### config.mk
export PLATFORM = ihp-sg13g2
export DESIGN_NAME = wb_port_arbiter_flat
export DESIGN_NICKNAME = d
export VERILOG_FILES = /design/src/rtl/wb_port_arbiter_pkg.sv /design/src/rtl/wb_port_arbiter_if.sv /design/src/rtl/wb_port_arbiter_scoreboard.sv /design/src/rtl/wb_port_arbiter.sv /design/src/flat_wrapper.sv
export SDC_FILE = /design/constraint.sdc
export NUM_CORES = 1
export LEC_CHECK = 0
export BUFFER_PORTS_ARGS = -buffer_cell sg13g2_buf_2
export CORE_ASPECT_RATIO = 1.25
export CORE_UTILIZATION = 24
export DETAILED_ROUTE_END_ITERATION = 10
export GPL_ROUTABILITY_DRIVEN = 1
export PLACE_DENSITY_LB_ADDON = 0.2
export SETUP_SLACK_MARGIN = 0.4
export SLEW_MARGIN = 20
export SYNTH_ARGS = -nofsm -noshare
export SYNTH_HDL_FRONTEND = slang
export SYNTH_HIERARCHICAL = 1
export SYNTH_SLANG_ARGS = --single-unit
### constraint.sdc
create_clock -name I_CLOCK -period 2.6 [get_ports I_CLOCK]
set_clock_uncertainty 0.1 [all_clocks]
set_input_delay 0.39 -clock I_CLOCK [delete_from_list [all_inputs] [get_ports I_CLOCK]]
set_output_delay 0.39 -clock I_CLOCK [all_outputs]
set_load 0.02 [all_outputs]
### src/rtl/wb_port_arbiter_pkg.sv
// Shared widths, defaults and requester-select encodings for the writeback port arbiter.
package wb_port_arbiter_pkg;
  localparam int WB_REG_WIDTH  = 16;
  localparam int WB_NUM_REGS   = 16;
  localparam int WB_IDX_WIDTH  = 4;
  localparam int WB_STARVE_MAX = 3;

  typedef enum logic [1:0] {
    WB_SEL_NONE = 2'd0,
    WB_SEL_ALU  = 2'd1,
    WB_SEL_MEM  = 2'd2
  } wb_sel_e;
endpackage

### src/rtl/wb_port_arbiter_if.sv
// Requester, decode and write-port signals of the writeback arbiter.
// Bypass outputs exist only when WB_BYPASS_EN is defined.
interface wb_port_arbiter_if;
  import wb_port_arbiter_pkg::*;
  logic                    I_LOCK;
  logic                    I_AluValid;
  logic [WB_IDX_WIDTH-1:0] I_AluIdx;
  logic [WB_REG_WIDTH-1:0] I_AluData;
  logic                    O_AluReady;
  logic                    I_MemValid;
  logic [WB_IDX_WIDTH-1:0] I_MemIdx;
  logic [WB_REG_WIDTH-1:0] I_MemData;
  logic                    O_MemReady;
  logic                    I_IssueValid;
  logic [WB_IDX_WIDTH-1:0] I_IssueIdx;
  logic                    I_SrcUse1;
  logic [WB_IDX_WIDTH-1:0] I_SrcIdx1;
  logic                    I_SrcUse2;
  logic [WB_IDX_WIDTH-1:0] I_SrcIdx2;
  logic                    O_DepStall;
  logic                    O_WriteBackEnable;
  logic [WB_IDX_WIDTH-1:0] O_WriteBackRegIdx;
  logic [WB_REG_WIDTH-1:0] O_WriteBackData;
  logic [WB_NUM_REGS-1:0]  O_Pending;
`ifdef WB_BYPASS_EN
  logic                    O_BypassHit1;
  logic                    O_BypassHit2;
  logic [WB_REG_WIDTH-1:0] O_BypassData;
`endif

  modport slave (
    input  I_LOCK, I_AluValid, I_AluIdx, I_AluData, I_MemValid, I_MemIdx, I_MemData,
           I_IssueValid, I_IssueIdx, I_SrcUse1, I_SrcIdx1, I_SrcUse2, I_SrcIdx2,
    output O_AluReady, O_MemReady, O_DepStall, O_WriteBackEnable, O_WriteBackRegIdx,
           O_WriteBackData, O_Pending
`ifdef WB_BYPASS_EN
  , output O_BypassHit1, O_BypassHit2, O_BypassData
`endif
  );

  modport master (
    output I_LOCK, I_AluValid, I_AluIdx, I_AluData, I_MemValid, I_MemIdx, I_MemData,
           I_IssueValid, I_IssueIdx, I_SrcUse1, I_SrcIdx1, I_SrcUse2, I_SrcIdx2,
    input  O_AluReady, O_MemReady, O_DepStall, O_WriteBackEnable, O_WriteBackRegIdx,
           O_WriteBackData, O_Pending
`ifdef WB_BYPASS_EN
  , input  O_BypassHit1, O_BypassHit2, O_BypassData
`endif
  );
endinterface

### src/rtl/wb_port_arbiter_scoreboard.sv
// Pending-write scoreboard and decode dependency stall (RAW and WAW).
// WB_BYPASS_EN: sources matching the committing register do not stall.
module wb_port_arbiter_scoreboard
  import wb_port_arbiter_pkg::*;
#(
  parameter int NUM_REGS = WB_NUM_REGS
) (
  input  logic                    i_clk,
  input  logic                    i_rst_n,
  input  logic                    i_lock,
  input  logic                    i_issue_valid,
  input  logic [WB_IDX_WIDTH-1:0] i_issue_idx,
  input  logic                    i_src_use1,
  input  logic [WB_IDX_WIDTH-1:0] i_src_idx1,
  input  logic                    i_src_use2,
  input  logic [WB_IDX_WIDTH-1:0] i_src_idx2,
  input  logic                    i_wb_en,
  input  logic [WB_IDX_WIDTH-1:0] i_wb_idx,
`ifdef WB_BYPASS_EN
  output logic                    o_bypass_hit1,
  output logic                    o_bypass_hit2,
`endif
  output logic [NUM_REGS-1:0]     o_pending,
  output logic                    o_dep_stall
);
  logic [NUM_REGS-1:0] r_pending;
  logic [NUM_REGS-1:0] w_pending_nxt;
  logic                w_src1_raw;
  logic                w_src2_raw;
  logic                w_waw;
  logic                w_set;

`ifdef WB_BYPASS_EN
  assign o_bypass_hit1 = i_src_use1 & i_wb_en & (i_wb_idx == i_src_idx1);
  assign o_bypass_hit2 = i_src_use2 & i_wb_en & (i_wb_idx == i_src_idx2);
  assign w_src1_raw    = i_src_use1 & r_pending[i_src_idx1] & ~o_bypass_hit1;
  assign w_src2_raw    = i_src_use2 & r_pending[i_src_idx2] & ~o_bypass_hit2;
`else
  assign w_src1_raw    = i_src_use1 & r_pending[i_src_idx1];
  assign w_src2_raw    = i_src_use2 & r_pending[i_src_idx2];
`endif
  // WAW is never bypassed: the older write must retire before a new owner is recorded.
  assign w_waw       = i_issue_valid & r_pending[i_issue_idx];
  assign o_dep_stall = i_lock & (w_src1_raw | w_src2_raw | w_waw);
  assign w_set       = i_issue_valid & ~o_dep_stall & i_lock;
  assign o_pending   = r_pending;

  // Clear first, then set, so a same-cycle issue of the committing register stays pending.
  always_comb begin
    w_pending_nxt = r_pending;
    if (i_wb_en) w_pending_nxt[i_wb_idx] = 1'b0;
    if (w_set)   w_pending_nxt[i_issue_idx] = 1'b1;
  end

  always_ff @(posedge i_clk or negedge i_rst_n) begin
    if (!i_rst_n) r_pending <= '0;
    else          r_pending <= w_pending_nxt;
  end
endmodule

### src/rtl/wb_port_arbiter.sv
// Register-file write-port arbiter: MEM-priority with ALU anti-starvation, registered write port,
// pending scoreboard. Optional feature macro: WB_BYPASS_EN (commit-cycle source bypass).
module wb_port_arbiter
  import wb_port_arbiter_pkg::*;
#(
  parameter int REG_WIDTH  = WB_REG_WIDTH,
  parameter int NUM_REGS   = WB_NUM_REGS,
  parameter int STARVE_MAX = WB_STARVE_MAX
) (
  input  logic              I_CLOCK,
  input  logic              I_RESET_N,
  wb_port_arbiter_if.slave  wb
);
  wb_sel_e                 w_sel;
  logic                    w_alu_force;
  logic [2:0]              r_starve;
  logic                    r_wb_en;
  logic [WB_IDX_WIDTH-1:0] r_wb_idx;
  logic [REG_WIDTH-1:0]    r_wb_data;

  assign w_alu_force = (r_starve == 3'(STARVE_MAX));

  // Readies are gated by reset so every output reads 0 while reset is asserted.
  always_comb begin
    w_sel = WB_SEL_NONE;
    if (I_RESET_N && wb.I_LOCK) begin
      if (wb.I_MemValid && !(wb.I_AluValid && w_alu_force)) w_sel = WB_SEL_MEM;
      else if (wb.I_AluValid)                                 w_sel = WB_SEL_ALU;
    end
  end

  assign wb.O_AluReady = (w_sel == WB_SEL_ALU);
  assign wb.O_MemReady = (w_sel == WB_SEL_MEM);

  always_ff @(posedge I_CLOCK or negedge I_RESET_N) begin
    if (!I_RESET_N) begin
      r_starve <= '0;
    end else if (wb.I_LOCK) begin
      if (!wb.I_AluValid || w_sel == WB_SEL_ALU)      r_starve <= '0;
      else if (w_sel == WB_SEL_MEM && !w_alu_force)   r_starve <= r_starve + 3'd1;
    end
  end

  always_ff @(posedge I_CLOCK or negedge I_RESET_N) begin
    if (!I_RESET_N) begin
      r_wb_en   <= 1'b0;
      r_wb_idx  <= '0;
      r_wb_data <= '0;
    end else begin
      case (w_sel)
        WB_SEL_ALU: begin
          r_wb_en   <= 1'b1;
          r_wb_idx  <= wb.I_AluIdx;
          r_wb_data <= wb.I_AluData;
        end
        WB_SEL_MEM: begin
          r_wb_en   <= 1'b1;
          r_wb_idx  <= wb.I_MemIdx;
          r_wb_data <= wb.I_MemData;
        end
        default: begin
          r_wb_en   <= 1'b0;
          r_wb_idx  <= '0;
          r_wb_data <= '0;
        end
      endcase
    end
  end

  assign wb.O_WriteBackEnable = r_wb_en;
  assign wb.O_WriteBackRegIdx = r_wb_idx;
  assign wb.O_WriteBackData   = r_wb_data;
`ifdef WB_BYPASS_EN
  assign wb.O_BypassData      = r_wb_data;
`endif

  wb_port_arbiter_scoreboard #(.NUM_REGS(NUM_REGS)) u_scoreboard (
    .i_clk         (I_CLOCK),
    .i_rst_n       (I_RESET_N),
    .i_lock        (wb.I_LOCK),
    .i_issue_valid (wb.I_IssueValid),
    .i_issue_idx   (wb.I_IssueIdx),
    .i_src_use1    (wb.I_SrcUse1),
    .i_src_idx1    (wb.I_SrcIdx1),
    .i_src_use2    (wb.I_SrcUse2),
    .i_src_idx2    (wb.I_SrcIdx2),
    .i_wb_en       (r_wb_en),
    .i_wb_idx      (r_wb_idx),
`ifdef WB_BYPASS_EN
    .o_bypass_hit1 (wb.O_BypassHit1),
    .o_bypass_hit2 (wb.O_BypassHit2),
`endif
    .o_pending     (wb.O_Pending),
    .o_dep_stall   (wb.O_DepStall)
  );
endmodule

### src/flat_wrapper.sv
// flat-port wrapper written by rule: the top's interface ports become plain ports
module wb_port_arbiter_flat import wb_port_arbiter_pkg::*;
#(
  parameter int REG_WIDTH  = WB_REG_WIDTH,
  parameter int NUM_REGS   = WB_NUM_REGS,
  parameter int STARVE_MAX = WB_STARVE_MAX
)
  (I_CLOCK, I_RESET_N, wb_I_LOCK, wb_I_AluValid, wb_I_AluIdx, wb_I_AluData, wb_I_MemValid, wb_I_MemIdx, wb_I_MemData, wb_I_IssueValid, wb_I_IssueIdx, wb_I_SrcUse1, wb_I_SrcIdx1, wb_I_SrcUse2, wb_I_SrcIdx2, wb_O_AluReady, wb_O_MemReady, wb_O_DepStall, wb_O_WriteBackEnable, wb_O_WriteBackRegIdx, wb_O_WriteBackData, wb_O_Pending);
  wb_port_arbiter_if wb_i ();
  input  logic I_CLOCK;
  input  logic I_RESET_N;
  input wire logic [$bits(wb_i.I_LOCK)-1:0] wb_I_LOCK;
  input wire logic [$bits(wb_i.I_AluValid)-1:0] wb_I_AluValid;
  input wire logic [$bits(wb_i.I_AluIdx)-1:0] wb_I_AluIdx;
  input wire logic [$bits(wb_i.I_AluData)-1:0] wb_I_AluData;
  input wire logic [$bits(wb_i.I_MemValid)-1:0] wb_I_MemValid;
  input wire logic [$bits(wb_i.I_MemIdx)-1:0] wb_I_MemIdx;
  input wire logic [$bits(wb_i.I_MemData)-1:0] wb_I_MemData;
  input wire logic [$bits(wb_i.I_IssueValid)-1:0] wb_I_IssueValid;
  input wire logic [$bits(wb_i.I_IssueIdx)-1:0] wb_I_IssueIdx;
  input wire logic [$bits(wb_i.I_SrcUse1)-1:0] wb_I_SrcUse1;
  input wire logic [$bits(wb_i.I_SrcIdx1)-1:0] wb_I_SrcIdx1;
  input wire logic [$bits(wb_i.I_SrcUse2)-1:0] wb_I_SrcUse2;
  input wire logic [$bits(wb_i.I_SrcIdx2)-1:0] wb_I_SrcIdx2;
  output wire logic [$bits(wb_i.O_AluReady)-1:0] wb_O_AluReady;
  output wire logic [$bits(wb_i.O_MemReady)-1:0] wb_O_MemReady;
  output wire logic [$bits(wb_i.O_DepStall)-1:0] wb_O_DepStall;
  output wire logic [$bits(wb_i.O_WriteBackEnable)-1:0] wb_O_WriteBackEnable;
  output wire logic [$bits(wb_i.O_WriteBackRegIdx)-1:0] wb_O_WriteBackRegIdx;
  output wire logic [$bits(wb_i.O_WriteBackData)-1:0] wb_O_WriteBackData;
  output wire logic [$bits(wb_i.O_Pending)-1:0] wb_O_Pending;
  assign wb_i.I_LOCK = wb_I_LOCK;
  assign wb_i.I_AluValid = wb_I_AluValid;
  assign wb_i.I_AluIdx = wb_I_AluIdx;
  assign wb_i.I_AluData = wb_I_AluData;
  assign wb_i.I_MemValid = wb_I_MemValid;
  assign wb_i.I_MemIdx = wb_I_MemIdx;
  assign wb_i.I_MemData = wb_I_MemData;
  assign wb_i.I_IssueValid = wb_I_IssueValid;
  assign wb_i.I_IssueIdx = wb_I_IssueIdx;
  assign wb_i.I_SrcUse1 = wb_I_SrcUse1;
  assign wb_i.I_SrcIdx1 = wb_I_SrcIdx1;
  assign wb_i.I_SrcUse2 = wb_I_SrcUse2;
  assign wb_i.I_SrcIdx2 = wb_I_SrcIdx2;
  assign wb_O_AluReady = wb_i.O_AluReady;
  assign wb_O_MemReady = wb_i.O_MemReady;
  assign wb_O_DepStall = wb_i.O_DepStall;
  assign wb_O_WriteBackEnable = wb_i.O_WriteBackEnable;
  assign wb_O_WriteBackRegIdx = wb_i.O_WriteBackRegIdx;
  assign wb_O_WriteBackData = wb_i.O_WriteBackData;
  assign wb_O_Pending = wb_i.O_Pending;
  wb_port_arbiter #(.REG_WIDTH(REG_WIDTH), .NUM_REGS(NUM_REGS), .STARVE_MAX(STARVE_MAX)) u_core (.I_CLOCK(I_CLOCK), .I_RESET_N(I_RESET_N), .wb(wb_i));
endmodule
==> parameters.txt, run 1 <==
Parameter                              Value

CTS
  H-tree Lvls ... 3
  TritonCTS clock tree ... built
  Clock-pin transition on the worst setup and hold timing paths ... around 0.030 ns
  CTS Root Cell ... buf_8
  Post-CTS repair timing setup buffer count ... 0
  Clock Sinks ... 40
  Hold buffer count at cts ... 0
  Clock network latency to the later pin of the worst-skew pair ... about 0.17 ns
  Count of instances resized after the clock tree is built ... 0
  Clock buffer depth ... 2
  Total clock buffers created by CTS ... 9

Setup path
  R2R setup slack ... 1.01 ns
  Critical path fanouts, max ... 8
  Worst setup path category ... input port to output port
  Cell depth of the worst flop-to-flop path ... 6
  Required time of the worst setup path ... 2.11 ns
  Reg-to-reg critical path endpoint ... u_core/u_scoreboard/o_pending[14]
  Reg2reg start ... u_core/u_scoreboard/o_pending[7]
  Kind of start point of the critical path ... input port
  Worst EP arrival ... around 1.5 ns
  Nature of the critical path endpoint ... output port

Routing
  Post-detailed-route DRC marker count ... 0
  ANT nets after route ... 0
  DRT iter0 DRCs ... 135
  Number of detailed-route iterations in the first pass ... 4
  DRT Metal2 WL ... 6.332 mm
  Mean number of vias per cell ... 6.076
  Routed WL ... about 12 mm
  Routed length per instance ... around 31 µm
  Metal4 wire length ... 346 µm
  Via count ... 2394
  Metal3 wirelength from detailed routing ... 5.609 mm

Logic synthesis
  Number of distinct library cells after synthesis ... 30
  Yosys reg bits ... 40
  Area of the mapped netlist ... roughly 4800 µm²
  Part of the Yosys area used for sequential elements ... between 40% and 50%
  Mean Syn Cell Area ... between 15 and 20 µm²
  Total nets after synthesis ... 338
  Total of warnings raised by yosys ... 5
  Count of mapped cells out of synthesis ... 278

STA
  Hold Fails Final Rpt ... 0
  Worst relative slew slack ... around 87%
  Setup TNS after final layout ... 0 ns
  Max-fanout violation count ... 0
  Worst slew pin tran ... ~0.33 ns
  Setup violations, final ... 0
  Setup repair after global routing missed its margin ... no
  Number of max-slew violations in the final report ... 0
  Worst Hold Margin ... 0.1838 ns
  Share of the cycle needed by the critical path after routing ... between 70% and 80%
  Min cycle time layout ... 2.031 ns
  Max frequency ... around 500 MHz
  Setup slack after layout ... 0.5693 ns

Layout
  Growth of design area from synthesis to finish ... 22.69%
  Share of layout cells above drive strength 1 ... about 29%
  Antenna diode instance count ... 0
  Final standard cell area without fillers ... 5897 µm²
  Nets ... 456

Hold path
  Hold-critical path depth ... 1
  Launch point of the worst hold path ... u_core/r_starve[2]
  Hold Path End ... u_core/r_starve[2]
  Type of the tightest min-delay check ... register to register

Power
  Leakage power summed over all cells ... 877.5 nW
  Pwr/cell area ... 295.3 nW/µm²
  Total Power Consumption ... 1.741 mW
  Peak supply drop ... between 4000 and 5000 µV

Global routing
  Pin count of the biggest net entering global routing ... 9
  Number of global-route vias before repair ... ~2500
  Global Route Usage Sum ... between 5 and 6%
  Wire length of the first global-routing pass ... 18.32 mm
  Antenna violations before repair ... 0
  Final global-route overflow total ... 0

Floorplanning
  Initial core utilization ... 24.57%
  Height of the die ... 193.2 µm
  Area of the core ... 19560 µm²
  Number of well-tap cells placed ... 0
  Die Wd ... 161.6 µm
  Die area ... around 31000 µm²
  Site row count ... 41
  Number of I/O pins ... 100

Placed design
  Port Buffers ... a little under 100
  Area of placed instances ... 5685 µm²
  Post-detail-place hpwl ... between 10 and 15 mm
  Placer Congestion ... 0.5364
  Pre-CTS setup slack ... 0.6013 ns

Run status
  Result of the run ... finished clean

Job
  Max cap viols ... 0
layout by cell type, fill, tap and decap left out:
cell type / n
nor4_2: 1
nand2_1: 13
buf_8: 9
inv_1: 23
mux2_2: 2
or2_1: 2
a21oi_2: 3
nand3_1: 7
a221oi_1: 5
and4_1: 2
nand2b_1: 8
nor2_1: 20
a21oi_1: 3
dfrbpq_1: 40
o21ai_1: 10
buf_2: 100
nor2b_1: 13
nand4_1: 3
nor4_1: 1
nor2b_2: 1
mux4_1: 12
nor3_1: 10
nand3b_1: 1
and3_1: 20
a22oi_1: 4
mux2_1: 22
buf_1: 22
and2_1: 24
a21o_1: 13
kinds of logic after synthesis:
kind of cell	Yosys count	synth area share, %
AND/OR/NAND/NOR	126	24.84
buffers and inverters	38	6.531
multiplexers	36	18.65
AO/OA/AOI/OAI	38	9.208
flip-flops	40	40.77
area by class of cell:
| cell class | count | area, µm² |
|---|---|---|
| fill | 1345 | 13670 |
| inverter | 23 | 125.2 |
| multi-input combinational | 200 | 2533 |
| timing repair buffer | 122 | 1067 |
| clock buffer | 9 | 212.3 |
| sequential | 40 | 1960 |
registers in the layout (all words and copies together), names as in the netlist:
| signal | flops |
|---|---|
| u_core/wb.O_WriteBackEnable | 1 |
| u_core/wb.O_WriteBackData | 16 |
| u_core/wb.O_WriteBackRegIdx | 4 |
| u_core/u_scoreboard/o_pending | 16 |
| u_core/r_starve | 3 |
metal layers:
metal / GRT usage (%) / up-vias / part of all wire (%)
Metal1: - / 1250 / -
Metal2: 13.23 / 1098 / 52
Metal3: 8.732 / 46 / 46
Metal4: 0.1613 / 0 / 2.8
Metal5: 0 / - / 0
how the worst max path moves through the flow:
stage	startpoint	endpoint	slack, ns	cells past startpoint
finish	wb_I_SrcIdx1[0]	wb_O_DepStall	0.57	7
global route	wb_I_SrcIdx1[0]	wb_O_DepStall	0.50	7
CTS	wb_I_SrcIdx1[0]	wb_O_DepStall	0.59	7
detailed placement	wb_I_SrcIdx1[0]	wb_O_DepStall	0.60	7
global placement	wb_I_IssueIdx[0]	wb_O_DepStall	0.62	8
floorplan	wb_I_SrcIdx1[2]	wb_O_DepStall	0.89	6
stage by stage:
stage | cells | util (%)
floorplan | 278 | -
global placement | 385 | 29.05
detailed placement | 385 | 29.05
CTS | 394 | 30.14
global route | 394 | 30.14
finish | 394 | 30.14
power by group:
part | switching [mW] | internal [mW] | total (mW)
combinational | 0.173 | 0.173 | 0.345
sequential | 0.0660 | 0.917 | 0.983
clock | 0.158 | 0.254 | 0.413
total | 0.397 | 1.34 | 1.74
cells in the mapped netlist:
cell      instances  area [µm²]
dfrbpq_1         40        1960
a221oi_1          5       72.58
nand3b_1          1       12.70
a21oi_2           3       43.55
nor3_1           10       90.72
a21o_1           13       165.1
inv_1            23       125.2
nand2b_1          8       72.58
buf_2             4       36.29
and4_1            2       29.03
mux2_1           22       399.2
o21ai_1          10       90.72
nor4_2            1       21.77
a22oi_1           4       43.39
buf_8             4       94.35
and2_1           24       217.7
buf_1             6       43.55
mux2_2            2       39.92
or2_1             2       18.14
nor2_1           20       145.2
buf_4             1       14.52
nor2b_1          13       117.9
nand4_1           3       32.66
a21oi_1           3       27.22
nor2b_2           1       12.70
mux4_1           12       457.2
nor4_1            1       10.89
nand3_1           7       63.50
nand2_1          13       94.35
and3_1           20       254.0
worst max-delay path, cell delays in order:
cell,delay (ns)
buf_2,0.10
mux4_1,0.24
nand2b_1,0.05
nand3_1,0.18
a22oi_1,0.31
a21oi_1,0.14
buf_2,0.13
Power figures use the tool's default switching activity.
==> run 2: changes to the inputs <==
==> constraint.sdc (replaced) <==
create_clock -name I_CLOCK -period 1.65 [get_ports I_CLOCK]
set_clock_uncertainty 0.1 [all_clocks]
set_input_delay 0.2475 -clock I_CLOCK [delete_from_list [all_inputs] [get_ports I_CLOCK]]
set_output_delay 0.2475 -clock I_CLOCK [all_outputs]
set_load 0.02 [all_outputs]
==> parameters.txt, run 2 (synthesis gave the netlist of run 1 again) <==
Parameter                              Value

Layout
  Post-Layout Cell Count ... 419 (+6.3%)
  Filler cell count ... 1326 (-1.4%)
  Share of layout cells above drive strength 1 ... 33.65% (+4.2 points)
  Nets ... 481 (+5.5%)
  Highest-count cells in the layout ignoring fill and taps ... buf_2 (103), buf_1 (37), dfrbpq_1 (27)
  Antenna diode instance count ... 0 (unchanged)
  Area used by sequential logic in the layout ... 1983 µm² (+1.2%)
  Growth of design area from synthesis to finish ... 29.29%
  Commonest non-fill, non-tap cell in the layout ... buf_2
  Multi-input logic area ... 2540 µm² (+0.29%)
  Util after Layout ... 31.76% (+1.6 points)

Placed design
  Placer Congestion ... 0.5210 (-2.9%)
  Port Buffers ... 99 (unchanged)
  Pre-CTS setup slack ... 0.07706 ns (-0.5243 ns)
  Post-detail-place hpwl ... 10.11 mm (+0.58%)
  Placed Cells incl. Taps ... 391 (+1.6%)

Global routing
  Pin count of the biggest net entering global routing ... 9 (unchanged)
  Wire length of the first global-routing pass ... 18.90 mm (+3.2%)
  Global Route Usage Sum ... 5.510% (+0.11 points)
  Antenna violations before repair ... 0 (unchanged)
  Number of global-route vias before repair ... 2659 (+4.5%)
  Final global-route overflow total ... 0 (unchanged)

Floorplanning
  Area of the core ... 19560 µm² (unchanged)
  Site row count ... 41 (unchanged)
  Initial core utilization ... 24.57% (unchanged)
  Die Wd ... 161.6 µm (unchanged)
  Die area ... 31220 µm² (unchanged)
  Number of I/O pins ... 100 (unchanged)
  Number of well-tap cells placed ... 0 (unchanged)
  Height of the die ... 193.2 µm (unchanged)

Job
  Max cap viols ... 0 (unchanged)

STA
  Setup TNS after final layout ... 0 ns (unchanged)
  Worst slew pin tran ... 0.2485 ns (-0.07958 ns)
  Number of max-slew violations in the final report ... 0 (unchanged)
  Share of the cycle needed by the critical path after routing ... 89.08%
  Worst relative slew slack ... 90.09% (+3.2 points)
  Max-fanout violation count ... 0 (unchanged)
  Min cycle time layout ... 1.470 ns
  Setup repair after global routing missed its margin ... yes
  Setup slack after layout ... 0.1801 ns (-0.3892 ns)
  Max frequency ... 680.3 MHz
  Setup violations, final ... 0 (unchanged)
  Hold Fails Final Rpt ... 0 (unchanged)

Power
  Logic pwr share ... 22.1% (+2.3 points)
  Part of the power in the clock network ... 23.1% (-0.6 points)
  Total Power Consumption ... 2.811 mW (+61%)
  Peak supply drop ... 4536 µV (+10%)
  Pwr/cell area ... 452.3 nW/µm² (+53%)
  Internal cell power ... 2.182 mW (+62%)
  Switch share ... 22.33% (-0.46 points)
  Leakage power summed over all cells ... 864.6 nW (-1.5%)
  Total net switching power ... 627.5 µW (+58%)
  Sequential cell fraction of total power ... 54.8% (-1.7 points)

Routing
  Routed WL ... 12.47 mm (+1.5%)
  Post-detailed-route DRC marker count ... 0 (unchanged)
  Number of detailed-route iterations in the first pass ... 4 (unchanged)
  ANT nets after route ... 0 (unchanged)
  Mean number of vias per cell ... 5.916 (-2.6%)
  DRT Metal2 WL ... 6.693 mm (+5.7%)
  Metal4 wire length ... 113 µm (-67%)
  Routed length per instance ... 29.76 µm (-4.6%)
  DRT iter0 DRCs ... 96 (-29%)
  Top routing layer in use ... Metal5
  Via count ... 2479 (+3.6%)
  Metal3 wirelength from detailed routing ... 5.641 mm (+0.57%)

Setup path
  Cell depth of the worst flop-to-flop path ... 10 (+4)
  Worst setup path category ... input port to output port
  CP Capture Point ... wb_O_DepStall
  Critical path fanouts, max ... 5 (-3)
  R2R setup slack ... 0.20 ns (-0.81 ns)
  Kind of start point of the critical path ... input port
  Critical path's slowest cell ... mux4_1
  Biggest cell delay along the critical path ... 0.23 ns (-0.08 ns)
  Reg-to-reg critical path endpoint ... u_core/u_scoreboard/o_pending[9]
  Crit path cell chain ... buf_4 > mux4_1 > nand2b_1 > nand3_1 > a22oi_1 > a21oi_2 > buf_8
  Required time of the worst setup path ... 1.30 ns (-0.81 ns)
  Worst setup path startpoint ... wb_I_SrcIdx2[2]
  Nature of the critical path endpoint ... output port
  Worst EP arrival ... 1.12 ns (-0.42 ns)
  Reg2reg start ... u_core/u_scoreboard/o_pending[14]

CTS
  Clock network latency to the later pin of the worst-skew pair ... 0.17 ns (about the same)
  CTS Root Cell ... buf_8
  Clock Sinks ... 40 (unchanged)
  Clock buffer depth ... 2 (unchanged)
  H-tree Lvls ... 3 (unchanged)
  Clock-pin transition on the worst setup and hold timing paths ... 0.03 ns (about the same)
  Hold buffer count at cts ... 0 (unchanged)
  Total clock buffers created by CTS ... 9 (unchanged)
  TritonCTS clock tree ... built

Run status
  Result of the run ... finished clean

Hold path
  Type of the tightest min-delay check ... register to register
## run 2: cell count changes in the layout (fill, tap and decap cells not counted), sizes merged
cell / delta
buf: +25
## run 2: worst min-delay path by stage
| stage | start | to | slack [ns] | cells past startpoint |
|---|---|---|---|---|
| after floorplan | u_core/r_starve[2] | u_core/r_starve[2] | 0.17 | 1 |
| after global placement | u_core/r_starve[2] | u_core/r_starve[2] | 0.18 | 1 |
| after detailed placement | u_core/r_starve[2] | u_core/r_starve[2] | 0.18 | 1 |
| after CTS | u_core/r_starve[2] | u_core/r_starve[2] | 0.19 | 1 |
| after global routing | u_core/r_starve[2] | u_core/r_starve[2] | 0.21 | 1 |
| final | u_core/r_starve[2] | u_core/r_starve[2] | 0.19 | 1 |
## run 2: what timing repair did
item	CTS	global route
setup endpoints to repair	18	22
pin swaps	10	2
endpoints found under the hold margin	0	0
setup buffers	19	0
resized for setup	20	4
## run 2: per-stage QoR
stage	hold WS (ns)	instance area, µm²
5_1_grt	0.2082	6214
6_report	0.1904	6214
3_5_place_dp	0.1771	5755
4_1_cts	0.1892	6207
3_3_place_gp	0.1798	5755
2_1_floorplan	0.1668	4814
## run 2: routing by layer
layer,up-vias,track usage (%)
Metal5,-,0
Metal4,6,0
Metal3,37,8.933
Metal2,1127,13.65
Metal1,1309,-
## run 2: worst max-delay path: cells and delay by family
family	cells	cell delay [ns]
AOI/OAI and AO/OA	2	0.27
and+or+nand+nor	2	0.18
muxes	1	0.23
buffers and inverters	2	0.20
## run 2: power groups by stage
stage               Clock (mW)  Sequential, mW  Combinational [mW]
finish                   0.649            1.54               0.621
global route             0.711            1.56               0.674
CTS                      0.669            1.54               0.625
detailed placement           0            1.55               0.564
global placement             0            1.55               0.558
floorplan                    0            1.57               0.294
## run 2: area by class of cell
type                    count  share of cell area [%]
clock buffers               9                   3.416
inverters                  23                   2.015
multi-input cells         200                   40.88
flip-flops and latches     40                   31.91
repair buffers            147                   21.78
==> run 3: changes to the inputs <==
--- a/config.mk
+++ b/config.mk
@@ -11,6 +11,7 @@
 export DETAILED_ROUTE_END_ITERATION = 10
 export GPL_ROUTABILITY_DRIVEN = 1
 export PLACE_DENSITY_LB_ADDON = 0.2
+export RECOVER_POWER = 25
 export SETUP_SLACK_MARGIN = 0.4
 export SLEW_MARGIN = 20
 export SYNTH_ARGS = -nofsm -noshare
==> parameters.txt, run 3 (synthesis gave the netlist of run 1 again) <==
Parameter                              Value

Global routing
  Pin count of the biggest net entering global routing ... 9 (unchanged)
  Wire length of the first global-routing pass ... 18.90 mm (unchanged)
  Number of global-route vias before repair ... 2659 (unchanged)
  Final global-route overflow total ... 0 (unchanged)
  Global Route Usage Sum ... 5.510% (unchanged)
  Antenna violations before repair ... 0 (unchanged)

Setup path
  Worst EP arrival ... 1.12 ns (about the same)
  Crit path cell chain ... buf_4 > mux4_1 > nand2b_1 > nand3_1 > a22oi_1 > a21oi_2 > buf_8
  Biggest cell delay along the critical path ... 0.23 ns (about the same)
  Critical path fanouts, max ... 5 (unchanged)
  Cell depth of the worst flop-to-flop path ... 10 (unchanged)
  CP bufs+invs ... 2 (unchanged)
  Required time of the worst setup path ... 1.30 ns (about the same)
  Logic depth of the worst setup path including buffers ... 7 (unchanged)
  Critical path's slowest cell ... mux4_1
  Kind of cell adding the most delay to the critical path ... compound AO/OA/AOI/OAI gates
  Nature of the critical path endpoint ... output port
  Worst setup path category ... input port to output port
  Kind of start point of the critical path ... input port

CTS
  Clock Sinks ... 40 (unchanged)
  H-tree Lvls ... 3 (unchanged)
  Clock network latency to the later pin of the worst-skew pair ... 0.17 ns (about the same)
  Clock buffer depth ... 2 (unchanged)
  Total clock buffers created by CTS ... 9 (unchanged)
  Hold buffer count at cts ... 0 (unchanged)
  CTS Root Cell ... buf_8
  TritonCTS clock tree ... built
  Clock-pin transition on the worst setup and hold timing paths ... 0.03 ns (about the same)

STA
  Share of the cycle needed by the critical path after routing ... 89.08% (unchanged)
  Setup repair after global routing missed its margin ... yes
  Worst relative slew slack ... 90.09% (about the same)
  Hold Fails Final Rpt ... 0 (unchanged)
  Worst Hold Margin ... 0.1904 ns (unchanged)
  Number of max-slew violations in the final report ... 0 (unchanged)
  Setup violations, final ... 0 (unchanged)
  Setup TNS after final layout ... 0 ns (unchanged)
  Max-fanout violation count ... 0 (unchanged)
  Min cycle time layout ... 1.470 ns (unchanged)
  Worst slew pin tran ... 0.2484 ns (-0.0001359 ns)
  Max frequency ... 680.3 MHz (unchanged)

Routing
  Post-detailed-route DRC marker count ... 0 (unchanged)
  Metal4 wire length ... 114 µm (+0.88%)
  Number of detailed-route iterations in the first pass ... 4 (unchanged)
  Metal3 wirelength from detailed routing ... 5.627 mm (-0.25%)
  Via count ... 2467 (-0.48%)
  Routed WL ... 12.45 mm (-0.14%)
  Mean number of vias per cell ... 5.888 (-0.48%)
  Routed length per instance ... 29.72 µm (-0.14%)
  ANT nets after route ... 0 (unchanged)
  DRT iter0 DRCs ... 96 (unchanged)
  DRT Metal2 WL ... 6.699 mm (about the same)

Placed design
  Placer Congestion ... 0.5210 (unchanged)
  Port Buffers ... 99 (unchanged)
  Post-detail-place hpwl ... 10.11 mm (unchanged)

Layout
  Highest-count cells in the layout ignoring fill and taps ... buf_2 (96), buf_1 (44), dfrbpq_1 (27)
  Filler cell count ... 1331 (+0.38%)
  Antenna diode instance count ... 0 (unchanged)
  Multi-input logic area ... 2540 µm² (unchanged)
  Nets ... 481 (unchanged)
  Util after Layout ... 31.70% (-0.065 points)
  Commonest non-fill, non-tap cell in the layout ... buf_2
  Share of layout cells above drive strength 1 ... 31.98% (-1.7 points)
  Growth of design area from synthesis to finish ... 29.03%
  Area used by sequential logic in the layout ... 1983 µm² (unchanged)

Power
  Pwr/cell area ... 452.9 nW/µm² (+0.14%)
  Switch share ... 22.32% (about the same)
  Leakage power summed over all cells ... 864.0 nW (about the same)
  Part of the power in the clock network ... 23.1% (about the same)
  Total net switching power ... 627.1 µW (about the same)
  Sequential cell fraction of total power ... 54.9% (about the same)
  Internal cell power ... 2.181 mW (about the same)
  Peak supply drop ... 4536 µV (about the same)
  Logic pwr share ... 22.0% (about the same)

Floorplanning
  Site row count ... 41 (unchanged)
  Area of the core ... 19560 µm² (unchanged)
  Die area ... 31220 µm² (unchanged)
  Die Wd ... 161.6 µm (unchanged)
  Number of I/O pins ... 100 (unchanged)
  Initial core utilization ... 24.57% (unchanged)
  Height of the die ... 193.2 µm (unchanged)
  Number of well-tap cells placed ... 0 (unchanged)

Run status
  Result of the run ... finished clean

Hold path
  Type of the tightest min-delay check ... register to register
  Hold-critical path depth ... 1 (unchanged)

Job
  Max cap viols ... 0 (unchanged)
[run 3: cell count changes in the layout (fill, tap and decap cells not counted)]
cell,change
buf_2,-7
buf_1,+7
[run 3: metrics by stage]
stage / instance area [µm²] / std cells / setup WS (ns) / power, mW
6_report: 6202 / 419 / 0.1801 / 2.809
5_1_grt: 6202 / 419 / 0.06537 / 2.939
4_1_cts: 6207 / 419 / 0.1951 / 2.834
3_5_place_dp: 5755 / 391 / 0.07706 / 2.110
3_3_place_gp: 5755 / 391 / 0.1029 / 2.105
2_1_floorplan: 4814 / 278 / 0.2681 / 1.864
[run 3: metal layers]
metal / GRT usage [%] / up-vias / part of all wire, %
Metal1: - / 1307 / -
Metal2: 13.65 / 1123 / 54
Metal3: 8.933 / 35 / 45
Metal4: 0 / 2 / 0.92
Metal5: 0 / - / 0.080
[run 3: repair_timing]
action,4_1_cts,5_1_grt
setup buffers,19,0
endpoints found under the setup margin,18,22
cloned,0,0
resized for setup,20,4
pin swaps,10,2
[run 3: final cells by class]
class	count	area share [%]
multi-input cells	200	40.96
flip-flops and latches	40	31.98
repair buffers	147	21.62
clock buffers	9	3.423
inverters	23	2.019
[run 3: power groups by stage]
stage	clock network (mW)	registers [mW]	logic [mW]
2_1_floorplan	0	1.57	0.294
3_3_place_gp	0	1.55	0.558
3_5_place_dp	0	1.55	0.564
4_1_cts	0.669	1.54	0.625
5_1_grt	0.711	1.56	0.672
6_report	0.649	1.54	0.619
[run 3: final timing paths]
kind                                                         end                         startpoint  slack, ns
max in group asynchronous       u_core/u_scoreboard/o_pending[5]                          I_RESET_N       0.69
worst max register to register  u_core/u_scoreboard/o_pending[9]  u_core/u_scoreboard/o_pending[14]       0.20
min in group asynchronous       u_core/u_scoreboard/o_pending[9]                          I_RESET_N       0.31
worst max-delay path                               wb_O_DepStall                    wb_I_SrcIdx2[2]       0.18
worst min register to register                u_core/r_starve[2]                 u_core/r_starve[2]       0.19
worst min-delay path                          u_core/r_starve[2]                 u_core/r_starve[2]       0.19
